$ cat config.mk
export PLATFORM = ihp-sg13g2
export DESIGN_NAME = inv_syn_sched
export DESIGN_NICKNAME = d
export VERILOG_FILES = /design/src/rtl/inv_syn_sched.sv
export SDC_FILE = /design/constraint.sdc
export NUM_CORES = 1
export LEC_CHECK = 0
export BUFFER_PORTS_ARGS = -buffer_cell sg13g2_buf_2
export CAP_MARGIN = 20
export CORE_AREA = 20 20 186 189
export DETAILED_ROUTE_END_ITERATION = 10
export DIE_AREA = 0 0 206 209
export GPL_ROUTABILITY_DRIVEN = 1
export PLACE_DENSITY_LB_ADDON = 0.1
export SYNTH_ARGS = -nofsm -noshare
export SYNTH_HDL_FRONTEND = slang
export SYNTH_SLANG_ARGS = --single-unit
$ cat constraint.sdc
create_clock -name clk -period 5.1 [get_ports clk]
set_input_delay 1.02 -clock clk [delete_from_list [all_inputs] [get_ports clk]]
set_output_delay 1.02 -clock clk [all_outputs]
set_load 0.01 [all_outputs]
$ cat src/rtl/inv_syn_sched.sv
// Round-robin scheduler and serial engine for the DNA inverse-syndrome weighted sum.
// Build macro INV_SYN_MOD_EN: when defined, the accumulator is kept reduced modulo MOD.
module inv_syn_sched #(
   parameter int N   = 6,
   parameter int R   = 4,
   parameter int MOD = 25,
   localparam int IDW = (R > 1) ? $clog2(R) : 1
) (
   input  logic               clk,
   input  logic               rst_n,
   input  logic [R-1:0]       req_valid,
   input  logic [R*2*N-1:0]   req_word,
   output logic [R-1:0]       req_ready,
   output logic               res_valid,
   input  logic               res_ready,
   output logic [13:0]        res_sum,
   output logic [IDW-1:0]     res_id,
   output logic               busy
);
   localparam int KW = $clog2(N) + 1;
   localparam logic [R-1:0] ONE_R = {{(R-1){1'b0}}, 1'b1};
`ifdef INV_SYN_MOD_EN
   localparam int NSUB = (4*N + MOD - 1) / MOD + 1;
`endif

   typedef enum logic [1:0] {
      S_IDLE = 2'd0,
      S_CALC = 2'd1,
      S_DONE = 2'd2
   } state_t;

   state_t          r_state;
   logic [IDW-1:0]  r_ptr;
   logic [IDW-1:0]  r_id;
   logic [2*N-1:0]  r_word;
   logic [KW-1:0]   r_k;
   logic [13:0]     r_acc;
   logic            r_res_valid;
   logic [13:0]     r_res_sum;
   logic [IDW-1:0]  r_res_id;
   logic            r_busy;

   logic            w_found;
   logic [IDW-1:0]  w_gidx;
   logic [2:0]      w_digit;
   logic [13:0]     w_acc_next;

   // A zero digit stands for weight 4; other digits weigh their own value.
   function automatic logic [2:0] digit_val(input logic [1:0] d);
      logic [2:0] v;
      case (d)
         2'b00:   v = 3'd4;
         2'b01:   v = 3'd1;
         2'b10:   v = 3'd2;
         2'b11:   v = 3'd3;
         default: v = 3'd4;
      endcase
      return v;
   endfunction

   // Round-robin search starting one past the last granted requester.
   always_comb begin
      w_found = 1'b0;
      w_gidx  = '0;
      for (int i = 1; i <= R; i++) begin
         if (!w_found && req_valid[(int'(r_ptr) + i) % R]) begin
            w_found = 1'b1;
            w_gidx  = IDW'((int'(r_ptr) + i) % R);
         end else begin
            w_found = w_found;
         end
      end
   end

   // Grant pulse is only offered while idle.
   always_comb begin
      if (r_state == S_IDLE && w_found) begin
         req_ready = ONE_R << w_gidx;
      end else begin
         req_ready = '0;
      end
   end

   // Next accumulator value, optionally folded back below MOD.
   always_comb begin
      w_digit    = digit_val(r_word[1:0]);
      w_acc_next = r_acc + 14'(w_digit) * 14'(r_k + 1'b1);
`ifdef INV_SYN_MOD_EN
      for (int j = 0; j < NSUB; j++) begin
         if (w_acc_next >= 14'(MOD)) begin
            w_acc_next = w_acc_next - 14'(MOD);
         end else begin
            w_acc_next = w_acc_next;
         end
      end
`endif
   end

   // Control FSM with the shift/accumulate datapath and registered result outputs.
   always_ff @(posedge clk or negedge rst_n) begin
      if (!rst_n) begin
         r_state     <= S_IDLE;
         r_ptr       <= IDW'(R - 1);
         r_id        <= '0;
         r_word      <= '0;
         r_k         <= '0;
         r_acc       <= 14'd0;
         r_res_valid <= 1'b0;
         r_res_sum   <= 14'd0;
         r_res_id    <= '0;
         r_busy      <= 1'b0;
      end else begin
         case (r_state)
            S_IDLE: begin
               if (w_found) begin
                  r_word  <= req_word[int'(w_gidx)*(2*N) +: 2*N];
                  r_id    <= w_gidx;
                  r_ptr   <= w_gidx;
                  r_acc   <= 14'd0;
                  r_k     <= '0;
                  r_busy  <= 1'b1;
                  r_state <= S_CALC;
               end else begin
                  r_state <= S_IDLE;
               end
            end
            S_CALC: begin
               r_acc  <= w_acc_next;
               r_word <= {2'b00, r_word[2*N-1:2]};
               r_k    <= r_k + 1'b1;
               if (r_k == KW'(N - 1)) begin
                  r_res_valid <= 1'b1;
                  r_res_sum   <= w_acc_next;
                  r_res_id    <= r_id;
                  r_state     <= S_DONE;
               end else begin
                  r_state <= S_CALC;
               end
            end
            S_DONE: begin
               if (res_ready) begin
                  r_res_valid <= 1'b0;
                  r_res_sum   <= 14'd0;
                  r_res_id    <= '0;
                  r_busy      <= 1'b0;
                  r_state     <= S_IDLE;
               end else begin
                  r_state <= S_DONE;
               end
            end
            default: begin
               r_res_valid <= 1'b0;
               r_busy      <= 1'b0;
               r_state     <= S_IDLE;
            end
         endcase
      end
   end

   assign res_valid = r_res_valid;
   assign res_sum   = r_res_sum;
   assign res_id    = r_res_id;
   assign busy      = r_busy;

endmodule
==> impl_summary.txt, run 1 <==
----------------------------------------------------
[Timing]
  Worst Tran Pin Value ... 0.6467 ns
  Worst slew margin ... 74.21%
  Final worst path period need ... 3.107 ns
  Clock Skew ... 0.004894 ns
  Post-route clock period utilization ... 60.91%
  Pins over their fanout limit ... 0
  RSZ-0062 raised after global routing ... no
  Final hold viol count ... 0
  Fmax ... 0.3219 GHz
  Total negative slack ... 0 ns
  Pins Over Slew Limit ... 0
  Final setup margin ... 1.993 ns
  Setup violators final ... 0

[Power]
  Share of total power in sequential cells ... 41.9%
  Internal power ... 0.001380 W
  Total power divided by cell area ... 280.5 nW/um^2
  Gate power share ... 47.0%
  Peak supply drop ... 1.802 mV
  Leakage Power ... 1262 nW
  Share of total power in the clock network ... 11.1%
  Fraction of power spent switching nets ... 35.78%
  Net switching power ... 0.0007695 W

[CTS]
  Number of buffers inserted by hold repair at cts ... 0
  Root Buffer ... sg13g2_buf_8
  TritonCTS buffer count ... 9
  Resized Gates After CTS ... 0
  Buffers inserted during post-CTS setup optimization ... 0
  # H-tree levels ... 3
  Clock slew seen by the registers of the worst setup and hold paths ... 0.03 ns
  Clock latency on the worst-skew pair ... 0.19 ns
  Maximum root-to-sink buffer count ... 2
  TritonCTS clock tree ... done
  TritonCTS Sinks ... 54

[Die]
  Std-Cell Core Area ... 27540 sq um
  Num rows ... 44
  Die W ... 206 um
  Overall die area ... 43050 sq um
  Die extent in y ... 209 um
  Tap cell count ... 0
  Initial Util ... 25.47%
  Ports ... 77

[Routing]
  Avg Vias per Cell ... 6.437
  Count of vias placed by the detailed router ... 3463
  1st-pass router iterations ... 4
  Remaining design rule violation count ... 0
  Routed length per placed instance ... 29.60 um
  Count of antenna-violating nets left after detailed routing ... 0
  Detailed Route WL ... 15920 um
  Count of routing violations after the opening detailed-route iteration ... 118

[Placement]
  Number of input and output port buffers inserted ... 76
  Post-DP HPWL ... 12720 um
  Post-place instance area ... 7444 sq um
  Setup slack at placement ... 1.960 ns
  Final RePlAce weighted congestion ... 0.5563

[Logic synthesis]
  Post-synthesis sequential element count ... 54
  Total standard cell area after synthesis ... 7014 sq um
  Total of warnings raised by yosys ... 1
  Avg Synthesized Cell Area ... 15.42 sq um
  Count of different cell masters after synthesis ... 34
  Nets in the synthesized netlist ... 510
  Sequential cell area fraction in the yosys report ... 37.72%
  Synthesized instance count ... 455
  Most used DFF post-synth ... sg13g2_dfrbpq_1

[GRT]
  Global-route usage over all layers ... 5.096%
  Number of global-route vias before repair ... 3705
  Remaining Overflow, GRT ... 0
  Initial antenna violation count ... 0
  Global-route wire length before repair ... 25010 um
  Maximum number of pins on one net before global-route repair ... 9

[Run status]
  Outcome ... finished clean

[Critical path]
  Critical path startpoint category ... input port
  Endpoint required time on the critical path ... 4.08 ns
  Worst setup EP type ... output port
  Data arrival time of the worst path ... 2.09 ns
  Worst r2r path cells ... 12
  Startpoint-to-endpoint class of the critical path ... in2out
  Highest fanout seen on the critical path ... 7

[Finish]
  Diodes inserted ... 0
  Number of nets in the finished design ... 593
  Area growth syn-to-layout ... 9.312%
  Reg area ... 2645 sq um
  Layout filler cell count ... 1943
  Multi-input gate area ... 3716 sq um
  Utilization after layout ... 27.84%
  Share of final-layout standard cells stronger than drive strength 1 ... 17.84%
  Total non-filler cell area in the finished layout ... 7668 sq um

[Run]
  Max_cap viols ... 0

[Hold path]
  Class of the most critical hold timing path ... reg2reg
  Number of cells traversed by the worst hold path ... 2

----------------------------------------------------
cells by family after synthesis:
family / synth area share, %
AND/OR/NAND/NOR: 19.89
AO/OA/AOI/OAI: 19.05
flip-flops: 37.72
XOR/XNOR: 5.174
buffers and inverters: 9.313
multiplexers: 8.847
metrics by stage:
stage | total power (W) | cells | hold slack, ns
after CTS | 0.002181 | 538 | 0.2858
after global routing | 0.002326 | 538 | 0.3033
after global placement | 0.001923 | 527 | 0.2736
after detailed placement | 0.001930 | 527 | 0.2763
after floorplan | 0.001735 | 455 | 0.2636
final | 0.002151 | 538 | 0.2799
Yosys cell counts (3+ instances only):
cell             instances  area (sq um)
sg13g2_a21oi_2           5         72.58
sg13g2_mux4_1           12         457.2
sg13g2_buf_8             8         188.7
sg13g2_a22oi_1          22         238.7
sg13g2_a21oi_1          23         208.7
sg13g2_inv_1            15         81.65
sg13g2_nor3_1           10         90.72
sg13g2_dfrbpq_1         54          2645
sg13g2_nand3_1          13         117.9
sg13g2_buf_1            23         166.9
sg13g2_nor2_1           28         203.2
sg13g2_a221oi_1          8         116.1
sg13g2_nor4_1            3         32.66
sg13g2_o21ai_1          66         598.8
sg13g2_and3_1            7         88.91
sg13g2_mux2_1            9         163.3
sg13g2_nand2_1          58         420.9
sg13g2_and2_1            8         72.58
sg13g2_nor2b_1           8         72.58
sg13g2_xor2_1            5         72.58
sg13g2_xnor2_1          20         290.3
sg13g2_nand4_1           4         43.55
sg13g2_buf_2             6         54.43
sg13g2_a21o_1            8         101.6
sg13g2_buf_4             7         101.6
sg13g2_nand2b_1         10         90.72
sg13g2_nand3b_1          6         76.20
final cells by class:
class / count / share of cell area [%]
Multi-Input combinational cell: 339 / 48.46
Sequential cell: 54 / 34.50
Timing Repair Buffer: 117 / 12.87
Clock buffer: 9 / 2.769
Inverter: 17 / 1.254
Clock inverter: 2 / 0.1420
layer usage:
metal	wire length, um	vias to the layer above	part of all wire, %	global-route usage [%]
Metal5	0	-	0	0
Metal2	7885	1596	50	11.77
Metal1	-	1815	-	-
Metal4	180	0	1.1	0
Metal3	7857	52	49	8.876
power by group through the flow:
stage          clock network (W)  logic [W]  registers [W]
5_1_grt                 0.000266    0.00114       0.000921
2_1_floorplan                  0   0.000861       0.000874
4_1_cts                 0.000251    0.00103       0.000905
3_3_place_gp                   0    0.00101       0.000909
3_5_place_dp                   0    0.00102       0.000909
6_report                0.000239    0.00101       0.000900
sequential cells by signal (all words and copies together), names as in the netlist:
name       flops
r_acc         14
res_sum       14
r_word        12
r_k            4
r_id           2
r_ptr          2
r_state        2
res_id         2
busy           1
res_valid      1
final timing paths:
check | from | to | slack [ns]
setup / recovery | req_valid[3] | req_ready[3] | 1.99
hold / removal | res_sum[5] | res_sum[5] | 0.28
setup reg to reg | r_word[1] | res_sum[13] | 2.45
hold reg to reg | res_sum[5] | res_sum[5] | 0.28
max in group asynchronous | rst_n | res_valid | 3.29
min in group asynchronous | rst_n | r_acc[10] | 1.09
worst max-delay path: stages:
cell and delay [ns]:
sg13g2_buf_2 0.08, sg13g2_nor4_1 0.28, sg13g2_a21o_1 0.26, sg13g2_nor2_1 0.16, sg13g2_nand2_1 0.13, sg13g2_nor2_1 0.06, sg13g2_buf_2 0.10
layout by cell type (no fill, tap or decap), drive strengths merged:
master	instances
nand3b	6
buf	126
xor2	5
xnor2	20
a221oi	8
a21oi	28
nand4	4
nand2b	10
or3	1
a21o	8
and3	7
inv	19
a22oi	22
nand2	58
nor3	11
nand3	13
or2	1
nor4	4
mux4	12
o21ai	66
mux2	9
nor2	28
dfrbpq	54
nor2b	10
and2	8
(Power assumes the default switching activity.)
==> run 2: changes to the inputs <==
ABC_AREA = 1   (was default)
CORE_AREA = 20 20 175 178   (was 20 20 186 189)
DIE_AREA = 0 0 195 198   (was 0 0 206 209)
clock period = 2.9 ns   (was 5.1 ns; I/O delays follow)
==> run 2 against run 1 <==
Effect of this change: register-to-register slack got worse by 1.8 ns; global-route usage down 0.10 points; critical endpoint is now req_ready[2]; highest routed layer unchanged; core utilization is 1.5 points higher; cell area down 8.3%; combinational power grew 78%; largest power group unchanged.
==> impl_summary.txt, run 2 <==
----------------------------------------------------
[Run status]
  Outcome ... finished clean

[Routing]
  Detail Route Metal3 WL ... 6907 um
  Routed length per placed instance ... 24.84 um
  1st-pass router iterations ... 4
  Count of vias placed by the detailed router ... 3121
  Detailed Route WL ... 13790 um
  Avg Vias per Cell ... 5.623
  Count of routing violations after the opening detailed-route iteration ... 97
  Remaining design rule violation count ... 0
  Wire length on Metal2 ... 6800 um
  Count of antenna-violating nets left after detailed routing ... 0
  Detailed-routed wire length on Metal4 ... 80 um

[Die]
  Tap cell count ... 0
  Overall die area ... 38610 sq um
  Die extent in y ... 198 um
  Initial Util ... 25.59%
  Std-Cell Core Area ... 23950 sq um
  Die W ... 195 um
  Num rows ... 41
  Ports ... 77

[Finish]
  Share of final-layout standard cells stronger than drive strength 1 ... 19.82%
  Area growth syn-to-layout ... 14.74%
  Layout filler cell count ... 1685
  Reg area ... 2645 sq um
  Most common library cell in the layout ignoring fill and taps ... sg13g2_nand2_1
  Number of nets in the finished design ... 610
  Top library cells by usage in the layout, fill and taps aside ... 104 x sg13g2_nand2_1, 76 x sg13g2_buf_2, 65 x sg13g2_o21ai_1, 62 x sg13g2_inv_1, 54 x sg13g2_dfrbpq_1
  Diodes inserted ... 0
  Multi-input gate area ... 2930 sq um
  Total non-filler cell area in the finished layout ... 7033 sq um

[Power]
  Tot Pwr ... 0.003802 W
  Peak supply drop ... 9.969 mV
  Leakage Power ... 1077 nW
  Total power divided by cell area ... 540.7 nW/um^2

[Logic synthesis]
  Area share of the largest cell type after synthesis ... 43.17%
  Synthesized instance count ... 460
  Count of different cell masters after synthesis ... 31
  Avg Synthesized Cell Area ... 13.32 sq um
  Most used DFF post-synth ... sg13g2_dfrbpq_1
  Area leader, netlist ... sg13g2_dfrbpq_1
  Top-count cell post-synth ... sg13g2_nand2_1
  Nets in the synthesized netlist ... 515
  Top cells by area, synth ... sg13g2_dfrbpq_1 43%, sg13g2_nand2_1 12%, sg13g2_o21ai_1 9.6%
  Post-synthesis sequential element count ... 54
  Sequential cell area fraction in the yosys report ... 43.17%
  Total standard cell area after synthesis ... 6129 sq um
  Most used standard cells in the synthesized netlist ... 104 x sg13g2_nand2_1, 65 x sg13g2_o21ai_1, 60 x sg13g2_inv_1, 54 x sg13g2_dfrbpq_1, 28 x sg13g2_nand3_1
  Total of warnings raised by yosys ... 1

[CTS]
  # H-tree levels ... 3
  TritonCTS buffer count ... 9
  Buffers inserted during post-CTS setup optimization ... 0
  Maximum root-to-sink buffer count ... 2
  Clock slew seen by the registers of the worst setup and hold paths ... 0.03 ns
  Clock latency on the worst-skew pair ... 0.18 ns
  Root Buffer ... sg13g2_buf_8
  TritonCTS clock tree ... done
  TritonCTS Sinks ... 54
  Number of buffers inserted by hold repair at cts ... 0
  Resized Gates After CTS ... 0

[Timing]
  Clock Skew ... 0.003200 ns
  Final hold viol count ... 0
  Pins Over Slew Limit ... 0
  Final worst path period need ... 2.323 ns
  Pins over their fanout limit ... 0
  RSZ-0062 raised after global routing ... no
  Total negative slack ... 0 ns
  Post-route clock period utilization ... 80.10%
  Fmax ... 0.4305 GHz
  Worst Tran Pin Value ... 0.3343 ns
  Worst slew margin ... 86.67%
  Setup violators final ... 0

[Critical path]
  Startpoint-to-endpoint class of the critical path ... in2out
  Flop2flop setup slack ... 0.62 ns
  Worst setup EP type ... output port
  Endpoint required time on the critical path ... 2.32 ns
  Launch point of the worst reg-to-reg path ... r_k[0]
  Critical path startpoint category ... input port
  Worst r2r path cells ... 21
  Critical R2R Capture ... res_sum[13]
  Highest fanout seen on the critical path ... 7
  Data arrival time of the worst path ... 1.74 ns
  Timing startpoint of the critical path ... req_valid[3]

[GRT]
  Global-route usage over all layers ... 4.996%
  Number of global-route vias before repair ... 3443
  Initial antenna violation count ... 0
  Remaining Overflow, GRT ... 0
  Global-route wire length before repair ... 21920 um
  Maximum number of pins on one net before global-route repair ... 9

[Placement]
  Post-DP HPWL ... 11350 um
  Final RePlAce weighted congestion ... 0.5802
  Post-place instance area ... 6809 sq um
  Number of input and output port buffers inserted ... 76

[Hold path]
  Class of the most critical hold timing path ... reg2reg
  Number of cells traversed by the worst hold path ... 2
  Hold Crit Endpoint ... r_acc[11]
  Worst hold path startpoint ... r_acc[11]

[Run]
  Max_cap viols ... 0

----------------------------------------------------
==> run 2: cell count changes after synthesis, moves of 7 or more <==
cell | before | now
sg13g2_a22oi_1 | 22 | 14
sg13g2_nand2_2 | 0 | 12
sg13g2_and3_1 | 7 | 0
sg13g2_buf_8 | 8 | 1
sg13g2_and2_1 | 8 | 0
sg13g2_nor3_1 | 10 | 2
sg13g2_buf_1 | 23 | 14
sg13g2_mux4_1 | 12 | 0
sg13g2_inv_1 | 15 | 60
sg13g2_nor2_2 | 0 | 7
sg13g2_nand3_1 | 13 | 28
sg13g2_mux2_1 | 9 | 0
sg13g2_a21oi_1 | 23 | 16
sg13g2_nand2_1 | 58 | 104
==> run 2: cells by family (layout without fill, tap and decap cells) <==
| group | count (synthesis) | count (layout) | share of synthesized area, % |
|---|---|---|---|
| AOI/OAI and AO/OA | 101 | 101 | 15.80 |
| xor gates and xnor gates | 21 | 21 | 4.974 |
| buffers and inverters | 82 | 177 | 9.030 |
| and+or+nand+nor | 202 | 202 | 27.03 |
| DFF | 54 | 54 | 43.17 |
==> run 2: per-stage QoR <==
step           worst slack [ns]  instances  hold WS (ns)  util, %
6_report                 0.5772        555        0.2861    29.36
5_1_grt                  0.3944        555        0.3070    29.36
4_1_cts                  0.5734        555        0.2930    29.36
3_5_place_dp             0.5839        544        0.2820    28.43
3_3_place_gp             0.5403        544        0.2782    28.43
2_1_floorplan            0.8907        460        0.2679        -
==> run 2: layout make-up <==
cell class,count,area share [%]
timing repair buffer,104,12.69
clock buffer,9,3.019
clock inverter,2,0.1548
inverter,62,4.850
multi-input combinational,324,41.67
sequential,54,37.62
==> run 2: how the worst max path moves through the flow <==
stage              endpoint  slack (ns)  cells past startpoint
6_report       req_ready[2]        0.58                     11
5_1_grt           r_acc[13]        0.39                     21
4_1_cts        req_ready[2]        0.57                     12
3_5_place_dp   req_ready[2]        0.58                     12
3_3_place_gp   req_ready[2]        0.54                     11
2_1_floorplan  req_ready[2]        0.89                     12
==> run 2: power breakdown <==
group	internal (W)	switching [W]
Combinational	0.000670	0.00113
Clock	0.000231	0.000189
Sequential	0.00146	0.000120
==> run 2: metal layers <==
layer | GRT usage [%] | vias up | part of all wire, %
Metal2 | 11.46 | 1391 | 49
Metal5 | 0 | - | 0
Metal4 | 0 | 0 | 0.58
Metal3 | 8.805 | 17 | 50
Metal1 | - | 1713 | -
==> run 2: worst max-delay path: stages <==
cell,delay [ns]
sg13g2_buf_2,0.06
sg13g2_inv_1,0.04
sg13g2_o21ai_1,0.08
sg13g2_nand2_1,0.05
sg13g2_inv_1,0.04
sg13g2_a21oi_1,0.11
sg13g2_nand3b_1,0.13
sg13g2_o21ai_1,0.29
sg13g2_nand2_1,0.18
sg13g2_nor2_1,0.08
sg13g2_buf_2,0.10
==> run 3: changes to the inputs <==
clock period = 2.12 ns   (was 2.9 ns; I/O delays follow)
==> run 3 against run 2 <==
Effect of this change: total power grew 40%; die area unchanged; first-iteration DRC count rose by 30%; highest routed layer unchanged; register-to-register slack worse by 0.54 ns; core utilization is 0.67 points higher; via count up 2.8%; combinational power increased by 44%; global-route usage shrank 0.071 points; clock power increased by 37%; sequential share of layout area fell by 0.77 points; clock-buffer cell count stayed put; largest cell class unchanged.
==> impl_summary.txt, run 3 (synthesis gave the netlist of run 2 again) <==
----------------------------------------------------
[Hold path]
  Class of the most critical hold timing path ... reg2reg
  Worst hold path startpoint ... res_sum[1]

[Die]
  Tap cell count ... 0
  Ports ... 77
  Initial Util ... 25.59%
  Die W ... 195 um
  Die extent in y ... 198 um
  Std-Cell Core Area ... 23950 sq um
  Num rows ... 41
  Overall die area ... 38610 sq um

[Routing]
  Count of routing violations after the opening detailed-route iteration ... 126
  Remaining design rule violation count ... 0
  Count of vias placed by the detailed router ... 3208
  Detailed Route WL ... 13940 um
  Count of antenna-violating nets left after detailed routing ... 0
  Routed length per placed instance ... 24.28 um
  1st-pass router iterations ... 4
  Avg Vias per Cell ... 5.589

[Power]
  Leakage Power ... 1066 nW
  Peak supply drop ... 9.563 mV
  Total power divided by cell area ... 740.3 nW/um^2
  Tot Pwr ... 0.005326 W

[Timing]
  Pins Over Slew Limit ... 0
  Worst slew margin ... 87.31%
  Worst Tran Pin Value ... 0.3181 ns
  Final setup margin ... 0.07641 ns
  Setup violators final ... 0
  RSZ-0062 raised after global routing ... yes
  Post-route clock period utilization ... 96.40%
  Final worst path period need ... 2.044 ns
  Final hold viol count ... 0
  Clock Skew ... 0.002116 ns
  Hold Worst Slack ... 0.2861 ns
  Fmax ... 0.4893 GHz
  Pins over their fanout limit ... 0

[CTS]
  TritonCTS clock tree ... done
  TritonCTS Sinks ... 54
  Number of buffers inserted by hold repair at cts ... 0
  TritonCTS buffer count ... 9
  Clock slew seen by the registers of the worst setup and hold paths ... 0.03 ns
  Clock latency on the worst-skew pair ... 0.18 ns
  Maximum root-to-sink buffer count ... 2
  # H-tree levels ... 3
  Root Buffer ... sg13g2_buf_8

[Critical path]
  Timing startpoint of the critical path ... r_k[1]
  Slowest cell on the critical path ... sg13g2_dfrbpq_2
  Kind of cell with the highest combined delay on the critical path ... simple AND/OR/NAND/NOR gates
  Critical path startpoint category ... flop
  Highest fanout seen on the critical path ... 6
  Flop2flop setup slack ... 0.08 ns
  Endpoint required time on the critical path ... 2.18 ns
  Worst setup EP type ... flop
  Critical path, cell by cell ... nand3_1, buf_1, nand2_2, nor2_2, xor2_1, nand2_2, nand2_2, xnor2_1, nor2_2, nand2_2, nand3_1, nand3_1, nand2_2, nand2_2, nand2_2, nand3_1, nor3_2, nand3_1, nand3_1, nand2_1
  Launch point of the worst reg-to-reg path ... r_k[1]
  Data arrival time of the worst path ... 2.10 ns
  Slowest cell delay on critical path ... 0.21 ns
  Critical path buffer and inverter count ... 1
  Startpoint-to-endpoint class of the critical path ... reg2reg
  Cell type with the highest occurrence count on the critical path ... sg13g2_nand2_2

[Finish]
  Most common library cell in the layout ignoring fill and taps ... sg13g2_nand2_1
  Layout filler cell count ... 1686
  Reg area ... 2651 sq um
  Share of final-layout standard cells stronger than drive strength 1 ... 21.08%
  Top library cells by usage in the layout, fill and taps aside ... 102 x sg13g2_nand2_1, 81 x sg13g2_buf_2, 65 x sg13g2_o21ai_1, 61 x sg13g2_inv_1, 51 x sg13g2_dfrbpq_1
  Area growth syn-to-layout ... 17.38%
  Utilization after layout ... 30.03%
  Number of nets in the finished design ... 629
  Multi-input gate area ... 2938 sq um
  Diodes inserted ... 0
  Total non-filler cell area in the finished layout ... 7194 sq um

[GRT]
  Global-route usage over all layers ... 4.925%
  Global-route wire length before repair ... 21770 um
  Remaining Overflow, GRT ... 0
  Number of global-route vias before repair ... 3425
  Maximum number of pins on one net before global-route repair ... 9
  Initial antenna violation count ... 0

[Placement]
  Post-DP HPWL ... 11320 um
  Number of input and output port buffers inserted ... 76
  Post-place instance area ... 6869 sq um
  Setup slack at placement ... 0.03636 ns
  Final RePlAce weighted congestion ... 0.5778

[Run status]
  Outcome ... finished clean

[Run]
  Max_cap viols ... 0

----------------------------------------------------
[run 3: where the power goes]
group / internal, W / switching (W)
clock: 0.000316 / 0.000257
sequential: 0.00200 / 0.000155
combinational: 0.00101 / 0.00159
total: 0.00332 / 0.00200
[run 3: per-layer routing]
metal   wire length (um)  global-route usage [%]
Metal4               223                       0
Metal5                 0                       0
Metal2              6798                   11.02
Metal3              6913                   8.893
[run 3: worst paths after layout]
kind,end,cells after the start
worst max-delay path,res_sum[13],20
worst min-delay path,res_sum[1],2
worst max register to register,res_sum[13],20
worst min register to register,res_sum[1],2
max in group asynchronous,r_id[1],3
min in group asynchronous,r_acc[12],1
[run 3: what timing repair did]
action,in CTS,in global routing
setup buffers,0,11
resized for setup,0,8
setup endpoints to repair,0,24
[run 3: area by class of cell]
type                    instances  share of cell area [%]
multi-input cells             324                   40.83
clock inverters                 2                  0.1513
clock buffers                   9                   2.951
flip-flops and latches         54                   36.85
inverters                      62                   4.767
repair buffers                123                   14.45
[run 3: worst reg2reg max path, stage by stage (launching register included)]
cell             delay, ns
sg13g2_dfrbpq_2       0.21
sg13g2_nand3_1        0.08
sg13g2_buf_1          0.09
sg13g2_nand2_2        0.07
sg13g2_nor2_2         0.11
sg13g2_xor2_1         0.14
sg13g2_nand2_2        0.08
sg13g2_nand2_2        0.04
sg13g2_xnor2_1        0.09
sg13g2_nor2_2         0.09
sg13g2_nand2_2        0.07
sg13g2_nand3_1        0.05
sg13g2_nand3_1        0.12
sg13g2_nand2_2        0.05
sg13g2_nand2_2        0.06
sg13g2_nand2_2        0.04
sg13g2_nand3_1        0.12
sg13g2_nor3_2         0.17
sg13g2_nand3_1        0.13
sg13g2_nand3_1        0.06
sg13g2_nand2_1        0.06
[run 3: per-stage QoR]
| step | TNS [ns] | instances |
|---|---|---|
| 3_3_place_gp | 0 | 552 |
| 3_5_place_dp | 0 | 552 |
| 5_1_grt | -0.6898 | 574 |
| 2_1_floorplan | 0 | 460 |
| 4_1_cts | 0 | 563 |
| 6_report | 0 | 574 |
